<file path="src/rtl/mips_seq_pkg.sv">
// Shared types and constants for the MIPS32 boot-and-check sequencer.
package mips_seq_pkg;

    localparam int DATA_W_DEF   = 32;
    localparam int ADDR_W_DEF   = 10;
    localparam int TIMEOUT_DEF  = 1024;
    localparam int CNT_W_DEF    = 8;
    localparam int NUM_REGS_DEF = 32;

    localparam logic [5:0] HLT_OPCODE = 6'h3f;

    typedef enum logic [2:0] {
        ST_IDLE,
        ST_LOAD,
        ST_REGINIT,
        ST_CLR,
        ST_RUN,
        ST_CHK_RD,
        ST_CHK_CMP,
        ST_DONE
    } seq_state_t;

endpackage

</file>
<file path="src/rtl/mips_seq_timer.sv">
// RUN-phase watchdog: loaded with TIMEOUT-1, counts down while enabled,
// and flags expiry during the enabled cycle in which it reaches zero.
module mips_seq_timer #(
    parameter int TIMEOUT = 1024
) (
    input  logic clk1,
    input  logic rst_n,
    input  logic load,
    input  logic en,
    output logic expire
);

    localparam int T_W = (TIMEOUT > 1) ? $clog2(TIMEOUT) : 1;
    localparam logic [T_W-1:0] LOAD_VAL = T_W'(TIMEOUT - 1);

    logic [T_W-1:0] count;

    always_ff @(posedge clk1 or negedge rst_n) begin
        if (!rst_n) begin
            count <= '0;
        end else if (load) begin
            count <= LOAD_VAL;
        end else if (en && (count != '0)) begin
            count <= count - 1'b1;
        end
    end

    assign expire = en && (count == '0);

endmodule

</file>
<file path="src/rtl/mips_test_sequencer.sv">
// Boot-and-check sequencer: loads MEM, optionally seeds registers
// (MIPS_SEQ_REGINIT_EN), runs the core from PC=0, then verifies expected words.
module mips_test_sequencer
    import mips_seq_pkg::*;
#(
    parameter int DATA_W   = DATA_W_DEF,
    parameter int ADDR_W   = ADDR_W_DEF,
    parameter int TIMEOUT  = TIMEOUT_DEF,
    parameter int CNT_W    = CNT_W_DEF,
    parameter int NUM_REGS = NUM_REGS_DEF
) (
    input  logic              clk1,
    input  logic              rst_n,
    input  logic              start,
    input  logic              ld_valid,
    output logic              ld_ready,
    input  logic [ADDR_W-1:0] ld_addr,
    input  logic [DATA_W-1:0] ld_data,
    input  logic              ld_last,
    input  logic              chk_valid,
    output logic              chk_ready,
    input  logic [ADDR_W-1:0] chk_addr,
    input  logic [DATA_W-1:0] chk_data,
    input  logic              chk_last,
    output logic              mem_we,
    output logic [ADDR_W-1:0] mem_addr,
    output logic [DATA_W-1:0] mem_wdata,
    input  logic [DATA_W-1:0] mem_rdata,
    output logic              reg_we,
    output logic [4:0]        reg_addr,
    output logic [DATA_W-1:0] reg_wdata,
    output logic              core_hold,
    output logic              core_clr,
    input  logic              core_halted,
    output logic              busy,
    output logic              done,
    output logic              pass,
    output logic              timeout,
    output logic [CNT_W-1:0]  fail_cnt,
    output logic [ADDR_W-1:0] fail_addr
);

    seq_state_t        state;
    logic [DATA_W-1:0] exp_data;
    logic [ADDR_W-1:0] exp_addr;
    logic              exp_last;
    logic              timer_expire;
    logic              mismatch;

`ifdef MIPS_SEQ_REGINIT_EN
    localparam seq_state_t AFTER_LOAD = ST_REGINIT;
    localparam logic [4:0] REG_LAST   = 5'(NUM_REGS - 1);
    logic [4:0] reg_idx;

    assign reg_we    = (state == ST_REGINIT);
    assign reg_addr  = reg_idx;
    assign reg_wdata = DATA_W'(reg_idx);
`else
    localparam seq_state_t AFTER_LOAD = ST_CLR;

    assign reg_we    = 1'b0;
    assign reg_addr  = '0;
    assign reg_wdata = '0;
`endif

    // The sequencer owns the MEM port everywhere except RUN.
    assign ld_ready  = (state == ST_LOAD);
    assign chk_ready = (state == ST_CHK_RD);
    assign core_hold = (state != ST_RUN);
    assign core_clr  = (state == ST_CLR);
    assign mem_we    = ld_ready && ld_valid;
    assign mem_wdata = ld_ready ? ld_data : '0;
    assign mem_addr  = ld_ready  ? ld_addr  :
                       chk_ready ? chk_addr : '0;
    assign mismatch  = (mem_rdata != exp_data);

    mips_seq_timer #(
        .TIMEOUT (TIMEOUT)
    ) u_timer (
        .clk1   (clk1),
        .rst_n  (rst_n),
        .load   (state == ST_CLR),
        .en     (state == ST_RUN),
        .expire (timer_expire)
    );

    always_ff @(posedge clk1 or negedge rst_n) begin
        if (!rst_n) begin
            state     <= ST_IDLE;
            busy      <= 1'b0;
            done      <= 1'b0;
            pass      <= 1'b0;
            timeout   <= 1'b0;
            fail_cnt  <= '0;
            fail_addr <= '0;
`ifdef MIPS_SEQ_REGINIT_EN
            reg_idx   <= '0;
`endif
        end else begin
            case (state)
                ST_IDLE: begin
                    if (start) begin
                        done      <= 1'b0;
                        pass      <= 1'b0;
                        timeout   <= 1'b0;
                        fail_cnt  <= '0;
                        fail_addr <= '0;
                        busy      <= 1'b1;
                        state     <= ST_LOAD;
                    end
                end
                ST_LOAD: begin
`ifdef MIPS_SEQ_REGINIT_EN
                    reg_idx <= '0;
`endif
                    if (ld_valid && ld_last) state <= AFTER_LOAD;
                end
                ST_REGINIT: begin
`ifdef MIPS_SEQ_REGINIT_EN
                    if (reg_idx == REG_LAST) state <= ST_CLR;
                    else reg_idx <= reg_idx + 1'b1;
`else
                    state <= ST_CLR;
`endif
                end
                ST_CLR: state <= ST_RUN;
                ST_RUN: begin
                    // A halt seen on the final budget cycle still counts as a halt.
                    if (core_halted) begin
                        state <= ST_CHK_RD;
                    end else if (timer_expire) begin
                        timeout <= 1'b1;
                        busy    <= 1'b0;
                        done    <= 1'b1;
                        pass    <= 1'b0;
                        state   <= ST_DONE;
                    end
                end
                ST_CHK_RD: begin
                    if (chk_valid) state <= ST_CHK_CMP;
                end
                ST_CHK_CMP: begin
                    if (mismatch) begin
                        if (fail_cnt != '1) fail_cnt <= fail_cnt + 1'b1;
                        if (fail_cnt == '0) fail_addr <= exp_addr;
                    end
                    if (exp_last) begin
                        busy  <= 1'b0;
                        done  <= 1'b1;
                        pass  <= !mismatch && (fail_cnt == '0);
                        state <= ST_DONE;
                    end else begin
                        state <= ST_CHK_RD;
                    end
                end
                ST_DONE: state <= ST_IDLE;
                default: state <= ST_IDLE;
            endcase
        end
    end

    always_ff @(posedge clk1) begin
        if (chk_ready && chk_valid) begin
            exp_data <= chk_data;
            exp_addr <= chk_addr;
            exp_last <= chk_last;
        end
    end

endmodule

</file>
<file path="config.mk">
export PLATFORM = ihp-sg13g2
export DESIGN_NAME = mips_test_sequencer
export DESIGN_NICKNAME = d
export VERILOG_FILES = /design/src/rtl/mips_seq_pkg.sv /design/src/rtl/mips_seq_timer.sv /design/src/rtl/mips_test_sequencer.sv
export SDC_FILE = /design/constraint.sdc
export NUM_CORES = 1
export LEC_CHECK = 0
export BUFFER_PORTS_ARGS = -buffer_cell sg13g2_buf_2
export CORE_MARGIN = 20
export CORE_UTILIZATION = 48
export DETAILED_ROUTE_END_ITERATION = 10
export PLACE_DENSITY = 0.85
export SYNTH_ARGS = -nofsm -noshare
export SYNTH_HDL_FRONTEND = slang
export SYNTH_HIERARCHICAL = 1
export SYNTH_SLANG_ARGS = --single-unit
</file>
<file path="constraint.sdc">
create_clock -name clk1 -period 1.9 [get_ports clk1]
set_input_delay 0.475 -clock clk1 [delete_from_list [all_inputs] [get_ports clk1]]
set_output_delay 0.475 -clock clk1 [all_outputs]
set_load 0.005 [all_outputs]
</file>
[Yosys cells after proc, flatten, opt, wreduce, memory -nomap -nowiden]
Cells that the tools add are included.
Word-level totals
  register bits: 78
  bits of input ports: 124
  word-level logic and storage cells: 86
Operators by class
  add/subtract/negate cells: 2
  equal/unequal tests: 20
  muxes and demuxes: 33
  reduce and logical (&&, ||, !) cells: 20
Operators with widths (count)
  $mux W10: 7
  $mux W32: 1
  $ne A32 B32 Y1: 1
  $mux W8: 3
  $pmux W3 S8: 1
  $pmux W10 S2: 1
  $ne A2 B2 Y1 const B: 8
  $pmux W8 S2: 1
  $reduce_and A4 Y1: 4
  $mux W3: 5
  $eq A3 B3 Y1 const B: 4
  $logic_not A10 Y1: 1
  $reduce_bool A10 Y1: 1
  $sub A10 B1 Y10 const B: 1
  $mux W1: 9
  $pmux W1 S3: 3
  $add A8 B1 Y8 const B: 1
  $logic_not A8 Y1: 1
  $ne A8 B8 Y1 const B: 1
  $eq A3 B2 Y1 const B: 2
  $logic_and A1 B1 Y1: 6
  $ne A3 B3 Y1 const B: 2
  $reduce_bool A2 Y1: 3
  $reduce_and A5 Y1: 1
  other kinds (7): 7

[Depth between registers and ports, before layout]
Gate-level depths: netlist (run 1).
  depth in word-level cells: 5
  gate-level depth with buffers: 11
  gate-level depth less buffers: 9

[Cells and area by module]
The synthesis (run 1) kept the hierarchy.
Modules (own cells, without submodules)
  mips_test_sequencer: instances 1, cells an instance 401, area each 6874.3 um2, sequential area each 3331.2 um2
  mips_seq_timer: instances 1, cells an instance 54, area each 956.2 um2, sequential area each 489.9 um2

[Least setup slack after synthesis (run 1)]
Ideal clock, no wire load.
  path kind: input-to-reg
  start: input mem_rdata[23]
  end: register fail_cnt[2]
  library setup time: 138 ps
  arrival: 1357 ps
  slack: 405 ps
  cell stages on the path: 6
  path buffers: 0
  cell sequence: xor2_1 or4_1 nor4_2 and4_2 nor3_2 a221oi_1
Between the ends
  cells in the longest elaborated chain, start to end: 3
Ends and longest elaborated chain
  start, declared: RTL line mips_test_sequencer.sv:28  | input logic [DATA_W-1:0] mem_rdata,
  $ne A32 B32 Y1: RTL line mips_test_sequencer.sv:75  | assign mismatch = (mem_rdata != exp_data);
  $ne A2 B2 Y1 (no line)
  $reduce_and A4 Y1 (no line)
  end signal, assigned: RTL line mips_test_sequencer.sv:144  | if (fail_cnt != '1) fail_cnt <= fail_cnt + 1'b1;
  end, declared: RTL line mips_test_sequencer.sv:39  | output logic [CNT_W-1:0] fail_cnt,
Every way passes these cells.
A chain may end at the register's enable or synchronous reset.

[Worst setup path in the final report (run 1)]
  start: register state[0]
  end: output mem_wdata[23]
Between the ends
  cells in the longest elaborated chain, start to end: 2
Ends and longest elaborated chain
  start, declared: RTL line mips_test_sequencer.sv:43  | seq_state_t state;
  start signal, assigned: RTL line mips_test_sequencer.sv:89  | state <= ST_IDLE;
  start signal, assigned: RTL line mips_test_sequencer.sv:109  | state <= ST_LOAD;
  start signal, assigned: RTL line mips_test_sequencer.sv:116  | if (ld_valid && ld_last) state <= AFTER_LOAD;
  $eq A3 B1 Y1: RTL line mips_test_sequencer.sv:67  | assign ld_ready = (state == ST_LOAD);
  $mux W32: RTL line mips_test_sequencer.sv:72  | assign mem_wdata = ld_ready ? ld_data : '0;
  end, declared: RTL line mips_test_sequencer.sv:27  | output logic [DATA_W-1:0] mem_wdata,
Every way passes these cells.

==> summary.json, run 1 <==
{
  "setup-tns-final": {"value": 0, "unit": "ns"},
  "worst_path_max_delay_cell": {"value": "dfrbpq_1"},
  "core-area": {"value": 0.0159, "unit": "mm^2"},
  "synth.ff_latch_count": {"value": 78},
  "hold_slack": {"value": 0.300, "unit": "ns"},
  "yosysUniqueCellTypes": {"value": 35},
  "cts_max_level": {"value": 4},
  "drt-initial-drc-count": {"value": 283},
  "detail_route_metal4_wl": {"value": 615, "unit": "um"},
  "die_width": {"value": 168, "unit": "um"},
  "slowest_delay": {"value": 0.23, "unit": "ns"},
  "fmax": {"value": 0.550, "unit": "GHz"},
  "maxSlewHeadroom": {"value": 0.870},
  "crit_path_max_fo": {"value": 8},
  "timing_hold_violations_final": {"value": 0},
  "nWellTaps": {"value": 0},
  "rsz_0062_raised_after_global_routing": {"value": "true"},
  "drt_drc_violations_left": {"value": 0},
  "cp_cell_sequence": {"value": "nor2b_1 -> nor2b_2 -> buf_4 -> buf_1 -> and2_1 -> buf_2"},
  "syn_area": {"value": 0.00783, "unit": "mm^2"},
  "metal3_length": {"value": 8250, "unit": "um"},
  "i_o_buffers": {"value": 192},
  "timing.final.crit_period": {"value": 1.82, "unit": "ns"},
  "vias": {"value": 3945},
  "pin_count_of_the_biggest_net_entering_global_routing": {"value": 17},
  "clockBufferDepth": {"value": 2},
  "post_drt_via_cell_ratio": {"value": 5.48},
  "ys_top_cells_by_area": {"value": "dfrbpq_1 49%, mux2_1 10%, xnor2_1 5.6%"},
  "globalRouteTotalUtil": {"value": 0.0980},
  "first_global_vias": {"value": 4064},
  "synthMostInstantiatedCell": {"value": "dfrbpq_1"},
  "min_path_type": {"value": "register to register"},
  "cp.arrival": {"value": 1.34, "unit": "ns"},
  "multi_input_area": {"value": 0.00333, "unit": "mm^2"},
  "startpoint_type": {"value": "register"},
  "final_max_slew_viol_count": {"value": 0},
  "globalRouteOverflowTotal": {"value": 0},
  "yosys_warnings": {"value": 4},
  "drt-total-wl": {"value": 20700, "unit": "um"},
  "antenna_found_initial": {"value": 0},
  "criticalPathCategory": {"value": "register to primary output"},
  "worstReg2RegStart": {"value": "state[0]"},
  "worst-slew-pin-transition": {"value": 0.326, "unit": "ns"},
  "critical_path.top_delay_family": {"value": "simple AND/OR/NAND/NOR gates"},
  "powerDensity": {"value": 623, "unit": "mW/mm^2"},
  "pins_over_their_fanout_limit": {"value": 1},
  "floorplan.die_area": {"value": 0.0281, "unit": "mm^2"},
  "regArea": {"value": 0.00382, "unit": "mm^2"},
  "synth.avg_cell_area": {"value": 17.2, "unit": "um^2"},
  "clkSlewWorstSetupHoldPaths": {"value": 0.03, "unit": "ns"},
  "synth_largest_type_area_fraction": {"value": 0.488},
  "cp-startpoint": {"value": "state[0]"},
  "final_antenna_net_count": {"value": 0},
  "timing.critical_path.buf_inv": {"value": 3},
  "tritoncts": {"value": "done"},
  "hold_path_startpoint": {"value": "pass"},
  "yosysTopAreaCell": {"value": "dfrbpq_1"},
  "cp.required": {"value": 1.42, "unit": "ns"},
  "fin_skew": {"value": 0.00493, "unit": "ns"},
  "grt_first_pass_wirelength": {"value": 30400, "unit": "um"},
  "detailed_place_hpwl": {"value": 17700, "unit": "um"},
  "boundaryPins": {"value": 231},
  "netlist_instances": {"value": 455},
  "finalNetCount": {"value": 844},
  "drt-metal2-wl": {"value": 11900, "unit": "um"},
  "place_congestion": {"value": 0.596},
  "setup_viol": {"value": 0},
  "numCtsBuffers": {"value": 17},
  "yosys_most_used_dff": {"value": "dfrbpq_1"},
  "numClockSinks": {"value": 78},
  "route.detailed.wl_per_inst": {"value": 28.8, "unit": "um"},
  "violated_checks": {"value": "fanout limit"},
  "floorplan.initialDensity": {"value": 0.494},
  "clk_latency": {"value": 0.33, "unit": "ns"},
  "drtPass1Iterations": {"value": 4},
  "cap_viol_max_count": {"value": 0},
  "post-route-period-util": {"value": 0.956},
  "die-height": {"value": 168, "unit": "um"},
  "peakVddDrop": {"value": 0.00752, "unit": "V"},
  "share_of_the_yosys_chip_area_belonging_to_registers": {"value": 0.488},
  "cts_root_buffer": {"value": "buf_4"},
  "num_antenna_cells": {"value": 0},
  "status": {"value": "finished with violations"},
  "crit_path_end_kind": {"value": "primary output"},
  "p_leak": {"value": 405, "unit": "nW"},
  "layout-drive-gt1-share": {"value": 0.314},
  "flow.area_growth_from_synthesis": {"value": 33.0, "unit": "%"},
  "synth.cells.most_frequent": {"value": "78 x dfrbpq_1, 55 x buf_1, 44 x mux2_1, 42 x and2_1, 37 x inv_1"},
  "fillers": {"value": 803},
  "placement_rows": {"value": 33}
}
## cell families after synthesis
kind of cell / after synthesis / share of synthesized area
flops: 78 / 0.488
mux: 44 / 0.102
xor+xnor: 36 / 0.0667
buf+inv: 96 / 0.0857
compound gates: 58 / 0.0759
simple gates: 141 / 0.180
other cells: 2 / 0.00185
## layout by cell type, fill, tap and decap left out, types with 2 or more instances in the layout
cell type / netlist / final
buf_2: 1 / 195
dfrbpq_1: 78 / 78
mux2_1: 44 / 44
tiehi: 1 / 43
and2_1: 42 / 42
inv_1: 37 / 39
tielo: 1 / 38
xnor2_1: 30 / 30
nand4_1: 27 / 27
buf_1: 55 / 25
o21ai_1: 23 / 23
buf_8: 2 / 20
nor2_1: 13 / 13
a22oi_1: 13 / 13
a21oi_1: 12 / 12
nand2_1: 11 / 11
nor4_1: 7 / 7
xor2_1: 6 / 6
nand2b_1: 6 / 6
nand3_1: 6 / 6
nor2b_1: 6 / 5
nand3b_1: 5 / 5
a221oi_1: 5 / 5
a21o_1: 5 / 5
nor3_2: 3 / 3
nor3_1: 3 / 3
buf_4: 1 / 3
and3_1: 2 / 2
or4_1: 2 / 2
nor4_2: 2 / 2
and4_1: 2 / 2
## metal layers
layer   part of all wire  track usage  vias up
Metal5                 0            0        -
Metal4             0.030            0        0
Metal3              0.40        0.142      112
Metal2              0.57        0.264     1800
Metal1                 -            -     2033
## worst register-to-register path: cells and delay by family, from the launching register on
kind            cells  stage delay, ns
compound gates      1            0.05
simple gates        5            0.84
flops               1            0.22
buf+inv             3            0.49
## registers in the layout, summed over array words and instances, names as in the netlist
register and cells:
state 3, pass 1, fail_cnt 8, exp_addr 10
done 1, busy 1, timeout 1, exp_data 32
fail_addr 10, u_timer/count 10, exp_last 1
## repair_timing
| action | CTS | global route |
|---|---|---|
| hold buffers | 0 | 0 |
| endpoints found under the setup margin | 13 | 16 |
| setup buffers | 0 | 1 |
| pin swaps | 0 | 0 |
| gates resized for setup | 1 | 4 |
## power by group
group          switching, mW  total (mW)  internal, mW
clock network          0.421        1.06         0.636
logic                  0.923        2.00          1.08
registers              0.332        3.43          3.10
total                   1.68        6.49          4.81
## final timing paths
| kind | end | slack (ns) | cells past startpoint |
|---|---|---|---|
| worst max-delay path | mem_wdata[23] | 0.08 | 6 |
| worst min-delay path | pass | 0.30 | 2 |
| worst max register to register | fail_addr[7] | 0.18 | 9 |
| worst min register to register | pass | 0.30 | 2 |
| max in group asynchronous | u_timer/count[2] | 1.09 | 3 |
| min in group asynchronous | state[1] | 0.37 | 1 |
## final cells by class
type                    instances  area share
flip-flops and latches         78       0.367
multi-input cells             279       0.320
repair buffers                226       0.199
tie cells                      81      0.0564
clock buffers                  17      0.0376
inverters                      37      0.0193
clock inverters                 2     0.00105
## per-stage QoR
stage / instances / util / power [mW] / cell area (um^2) / worst slack (ns)
3_3_place_gp: 700 / 0.629 / 5.32 / 9990 / 0.177
4_1_cts: 719 / 0.655 / 6.48 / 10400 / 0.0335
6_report: 720 / 0.656 / 6.49 / 10400 / 0.0828
3_5_place_dp: 700 / 0.629 / 5.41 / 9990 / 0.105
2_1_floorplan: 534 / - / 4.58 / 8400 / 0.405
5_1_grt: 720 / 0.656 / 6.80 / 10400 / -0.0361
No activity file was read; power rests on OpenSTA's default activity.
==> inputs of run 2 (changes only) <==
--- a/config.mk
+++ b/config.mk
@@ -5,10 +5,10 @@
 export SDC_FILE = /design/constraint.sdc
 export NUM_CORES = 1
 export LEC_CHECK = 0
-export BUFFER_PORTS_ARGS = -buffer_cell sg13g2_buf_2
 export CORE_MARGIN = 20
-export CORE_UTILIZATION = 48
+export CORE_UTILIZATION = 63
 export DETAILED_ROUTE_END_ITERATION = 10
+export DONT_BUFFER_PORTS = 1
 export PLACE_DENSITY = 0.85
 export SYNTH_ARGS = -nofsm -noshare
 export SYNTH_HDL_FRONTEND = slang
==> summary.json, run 2 (synthesis gave the netlist of run 1 again) <==
{
  "status": {"value": "finished with violations"},
  "violated_checks": {"value": "fanout limit"},
  "largest-register": {"value": "exp_data"},
  "drt-total-wl": {"value": 17200, "unit": "um"},
  "fillers": {"value": 466},
  "fin_skew": {"value": 0.00365, "unit": "ns"},
  "numClockSinks": {"value": 78},
  "p_leak": {"value": 256, "unit": "nW"},
  "crit_path_end_kind": {"value": "primary output"},
  "cts_max_level": {"value": 4},
  "setup_viol": {"value": 0},
  "final_max_slew_viol_count": {"value": 0},
  "powerDensity": {"value": 702, "unit": "mW/mm^2"},
  "fmax": {"value": 0.563, "unit": "GHz"},
  "layout.cells.most_common": {"value": "dfrbpq_1"},
  "setup-tns-final": {"value": 0, "unit": "ns"},
  "timing_hold_violations_final": {"value": 0},
  "grt_first_pass_wirelength": {"value": 25400, "unit": "um"},
  "placedCellCount": {"value": 503},
  "crit_path_max_fo": {"value": 8},
  "worst-slew-pin-transition": {"value": 0.285, "unit": "ns"},
  "criticalPathCategory": {"value": "register to primary output"},
  "clockBufferDepth": {"value": 2},
  "antenna_found_initial": {"value": 0},
  "multi_input_area": {"value": 0.00333, "unit": "mm^2"},
  "core-area": {"value": 0.0117, "unit": "mm^2"},
  "regArea": {"value": 0.00382, "unit": "mm^2"},
  "die_width": {"value": 151, "unit": "um"},
  "post-route-period-util": {"value": 0.935},
  "route.detailed.wl_per_inst": {"value": 32.9, "unit": "um"},
  "numCtsBuffers": {"value": 17},
  "final_antenna_net_count": {"value": 0},
  "die-height": {"value": 151, "unit": "um"},
  "flow.area_growth_from_synthesis": {"value": 9.55, "unit": "%"},
  "floorplan.die_area": {"value": 0.0229, "unit": "mm^2"},
  "min_path_type": {"value": "primary input to async pin"},
  "globalRouteTotalUtil": {"value": 0.101},
  "nWellTaps": {"value": 0},
  "maxSlewHeadroom": {"value": 0.887},
  "cts_root_buffer": {"value": "buf_4"},
  "peakVddDrop": {"value": 0.00672, "unit": "V"},
  "drt-initial-drc-count": {"value": 183},
  "floorplan.initialDensity": {"value": 0.667},
  "pins_over_their_fanout_limit": {"value": 1},
  "startpoint_type": {"value": "register"},
  "pin_count_of_the_biggest_net_entering_global_routing": {"value": 36},
  "cp.arrival": {"value": 1.30, "unit": "ns"},
  "globalRouteOverflowTotal": {"value": 0},
  "first_global_vias": {"value": 3233},
  "final-instance-count-excl-fill": {"value": 523},
  "post_drt_via_cell_ratio": {"value": 6.14},
  "pre_cts_slack": {"value": 0.228, "unit": "ns"},
  "drt_drc_violations_left": {"value": 0},
  "largest_register_ffs": {"value": 32},
  "final.setup.worst_slack": {"value": 0.123, "unit": "ns"},
  "cp.required": {"value": 1.42, "unit": "ns"},
  "timing.final.crit_period": {"value": 1.78, "unit": "ns"},
  "tritoncts": {"value": "done"},
  "placement_rows": {"value": 28},
  "commonest_cells_after_routing_fill_and_taps_aside": {"value": "78 x dfrbpq_1, 44 x mux2_1, 43 x tiehi"},
  "i_o_buffers": {"value": 0},
  "boundaryPins": {"value": 231},
  "layout-drive-gt1-share": {"value": 0.0554},
  "clk_latency": {"value": 0.33, "unit": "ns"},
  "drtPass1Iterations": {"value": 4},
  "clkSlewWorstSetupHoldPaths": {"value": 0.03, "unit": "ns"},
  "cap_viol_max_count": {"value": 0},
  "place_congestion": {"value": 0.686},
  "vias": {"value": 3213},
  "num_antenna_cells": {"value": 0},
  "detailed_place_hpwl": {"value": 14700, "unit": "um"},
  "final_design_area_no_fill": {"value": 0.00858, "unit": "mm^2"},
  "dpl_cell_area": {"value": 0.00815, "unit": "mm^2"},
  "hold_buffers": {"value": 0},
  "finalNetCount": {"value": 647}
}
[run 2: cell types whose count changed in the layout (fill, tap and decap cells not counted), sizes merged]
cell	delta
buf	-197
[run 2: report_power, final]
group / switching [mW] / total, mW / internal [mW]
registers: 0.340 / 3.44 / 3.10
clock network: 0.409 / 1.05 / 0.637
logic: 0.759 / 1.54 / 0.777
total: 1.51 / 6.02 / 4.51
[run 2: path summary, 6_finish.rpt]
check	from	endpoint	slack (ns)	depth (start not counted)
max	state[1]	mem_wdata[29]	0.12	5
min	rst_n	u_timer/count[4]	0.24	0
max reg2reg	state[0]	fail_addr[3]	0.29	8
min reg2reg	exp_addr[9]	fail_addr[9]	0.30	2
max in group asynchronous	rst_n	u_timer/count[1]	1.62	0
min in group clk1	chk_last	exp_last	0.24	2
[run 2: through the flow]
stage	hold WS [ns]	power, mW	util
3_3_place_gp	0.281	4.90	0.695
6_report	0.242	6.02	0.731
3_5_place_dp	0.293	4.97	0.695
5_1_grt	0.223	6.31	0.731
2_1_floorplan	0.269	4.58	-
4_1_cts	0.234	6.03	0.729
[run 2: area by class of cell]
class | count | area share
Timing Repair Buffer | 29 | 0.0277
Inverter | 37 | 0.0235
Tie cell | 81 | 0.0685
Clock inverter | 2 | 0.00127
Clock buffer | 17 | 0.0457
Multi-Input combinational cell | 279 | 0.388
Sequential cell | 78 | 0.445
[run 2: worst max-delay path: stages (launching register included)]
cell,delay (ns)
dfrbpq_1,0.24
nor2b_1,0.10
nor2b_2,0.20
buf_1,0.14
buf_1,0.15
and2_1,0.14
[run 2: routing by layer]
layer | wire (um) | share of wire | track usage
Metal5 | 0 | 0 | 0
Metal4 | 493 | 0.029 | 0.000395
Metal3 | 7600 | 0.44 | 0.155
Metal2 | 9130 | 0.53 | 0.261
[run 2: timing repair]
action | in CTS | in global routing
gates resized for setup | 1 | 4
endpoints found under the setup margin | 8 | 11
setup buffers | 0 | 1
cloned | 0 | 0
==> inputs of run 3 (changes only) <==
--- a/config.mk
+++ b/config.mk
@@ -5,7 +5,8 @@
 export SDC_FILE = /design/constraint.sdc
 export NUM_CORES = 1
 export LEC_CHECK = 0
-export CORE_MARGIN = 20
+export CORE_ASPECT_RATIO = 1.75
+export CORE_MARGIN = 35
 export CORE_UTILIZATION = 63
 export DETAILED_ROUTE_END_ITERATION = 10
 export DONT_BUFFER_PORTS = 1
==> summary.json, run 3 (synthesis gave the netlist of run 1 again) <==
{
  "cp.arrival": {"value": 1.32, "unit": "ns"},
  "nWellTaps": {"value": 0},
  "crit_path_max_fo": {"value": 8},
  "route.detailed.wl_per_inst": {"value": 41.2, "unit": "um"},
  "pre_cts_slack": {"value": 0.107, "unit": "ns"},
  "final_design_area_no_fill": {"value": 0.00894, "unit": "mm^2"},
  "rsz_0062_raised_after_global_routing": {"value": "false"},
  "finalNetCount": {"value": 646},
  "first_global_vias": {"value": 3152},
  "cp-startpoint": {"value": "state[1]"},
  "commonest_cells_after_routing_fill_and_taps_aside": {"value": "78 x dfrbpq_1, 44 x mux2_1, 43 x tiehi"},
  "globalRouteOverflowTotal": {"value": 0},
  "place_congestion": {"value": 0.716},
  "cts_max_level": {"value": 4},
  "floorplan.initialDensity": {"value": 0.649},
  "core-area": {"value": 0.0121, "unit": "mm^2"},
  "powerDensity": {"value": 766, "unit": "mW/mm^2"},
  "grt_first_pass_wirelength": {"value": 29200, "unit": "um"},
  "largest_register_ffs": {"value": 32},
  "setup_viol": {"value": 0},
  "fin_skew": {"value": 0.00546, "unit": "ns"},
  "detail_route_metal4_wl": {"value": 522, "unit": "um"},
  "fillers": {"value": 503},
  "drt-metal2-wl": {"value": 11000, "unit": "um"},
  "cap_viol_max_count": {"value": 0},
  "drt-total-wl": {"value": 21500, "unit": "um"},
  "die_width": {"value": 154, "unit": "um"},
  "hold_slack": {"value": 0.284, "unit": "ns"},
  "numClockSinks": {"value": 78},
  "final.setup.worst_slack": {"value": 0.106, "unit": "ns"},
  "pins_over_their_fanout_limit": {"value": 1},
  "timing_hold_violations_final": {"value": 0},
  "crit_path_end_kind": {"value": "primary output"},
  "startpoint_type": {"value": "register"},
  "post-route-period-util": {"value": 0.944},
  "vias": {"value": 3233},
  "fmax": {"value": 0.557, "unit": "GHz"},
  "drt-initial-drc-count": {"value": 213},
  "numCtsBuffers": {"value": 17},
  "timing.final.crit_period": {"value": 1.79, "unit": "ns"},
  "layout.cells.most_common": {"value": "dfrbpq_1"},
  "final_max_slew_viol_count": {"value": 0},
  "globalRouteTotalUtil": {"value": 0.0841},
  "violated_checks": {"value": "fanout limit"},
  "flow.area_growth_from_synthesis": {"value": 14.1, "unit": "%"},
  "largest-register": {"value": "exp_data"},
  "clockBufferDepth": {"value": 2},
  "num_antenna_cells": {"value": 0},
  "boundaryPins": {"value": 231},
  "placement_rows": {"value": 38},
  "cts_root_buffer": {"value": "buf_8"},
  "metal3_length": {"value": 10000, "unit": "um"},
  "floorplan.die_area": {"value": 0.0336, "unit": "mm^2"},
  "peakVddDrop": {"value": 0.00798, "unit": "V"},
  "layout-drive-gt1-share": {"value": 0.0556},
  "p_leak": {"value": 257, "unit": "nW"},
  "status": {"value": "finished with violations"},
  "maxSlewHeadroom": {"value": 0.896},
  "clk_latency": {"value": 0.29, "unit": "ns"},
  "die-height": {"value": 217, "unit": "um"},
  "detailed_place_hpwl": {"value": 18900, "unit": "um"},
  "cp.required": {"value": 1.42, "unit": "ns"},
  "worstReg2RegStart": {"value": "state[0]"},
  "i_o_buffers": {"value": 0},
  "dpl_cell_area": {"value": 0.00817, "unit": "mm^2"},
  "post_drt_via_cell_ratio": {"value": 6.19},
  "clkSlewWorstSetupHoldPaths": {"value": 0.03, "unit": "ns"},
  "criticalPathCategory": {"value": "register to primary output"},
  "pin_count_of_the_biggest_net_entering_global_routing": {"value": 36},
  "setup-tns-final": {"value": 0, "unit": "ns"},
  "drtPass1Iterations": {"value": 4},
  "antenna_found_initial": {"value": 0},
  "min_path_type": {"value": "primary input to async pin"},
  "drt_drc_violations_left": {"value": 0},
  "worst-slew-pin-transition": {"value": 0.261, "unit": "ns"},
  "tritoncts": {"value": "done"},
  "final_antenna_net_count": {"value": 0},
  "setup_slack_on_the_worst_flop_to_flop_path": {"value": 0.24, "unit": "ns"}
}
-- run 3: changes by cell type in the layout (fill, tap and decap cells not counted) --
cell,change
buf_1,-1
buf_4,-2
buf_16,+16
buf_8,-14
-- run 3: where the power goes --
part           total, mW  switching [mW]  internal (mW)
sequential          3.45           0.350           3.10
clock               1.78           0.518           1.26
combinational       1.61           0.820          0.791
-- run 3: layer usage --
layer   GRT usage  part of all wire  vias up
Metal1          -                 -     1642
Metal2      0.207              0.51     1516
Metal3      0.136              0.47       73
Metal4          0             0.024        2
Metal5          0          0.000047        -
-- run 3: layout make-up --
class	instances	area [um^2]	share of cell area
clock buffer	17	749	0.0838
clock inverter	2	10.9	0.00122
inverter	37	201	0.0225
multi-input combinational	279	3330	0.372
sequential	78	3820	0.428
tie	81	588	0.0658
timing repair buffer	28	240	0.0268
-- run 3: worst max-delay path, stage by stage, from the launching register on --
cell and delay [ns]:
dfrbpq_1 0.25, nor2b_1 0.10, nor2b_2 0.18, buf_8 0.11, buf_8 0.07, buf_1 0.14, a22oi_1 0.10, inv_1 0.08
-- run 3: repair_timing --
action	4_1_cts	5_1_grt
pin swaps	0	0
hold buffers	0	0
hold endpoints to repair	0	0
setup endpoints to repair	9	7
gates resized for setup	1	0
setup buffers	0	1
-- run 3: final timing paths --
kind,cells after the start,end
max in group asynchronous,0,fail_cnt[3]
min in group clk1,2,exp_last
worst min-delay path,0,u_timer/count[7]
worst min register to register,2,fail_addr[8]
worst max-delay path,7,mem_addr[5]
worst max register to register,10,state[1]
-- run 3: through the flow --
stage	total power [mW]	cells	util
floorplan	4.58	534	-
global placement	4.99	502	0.677
detailed placement	5.06	502	0.677
CTS	6.87	521	0.740
global route	7.14	522	0.741
finish	6.84	522	0.741
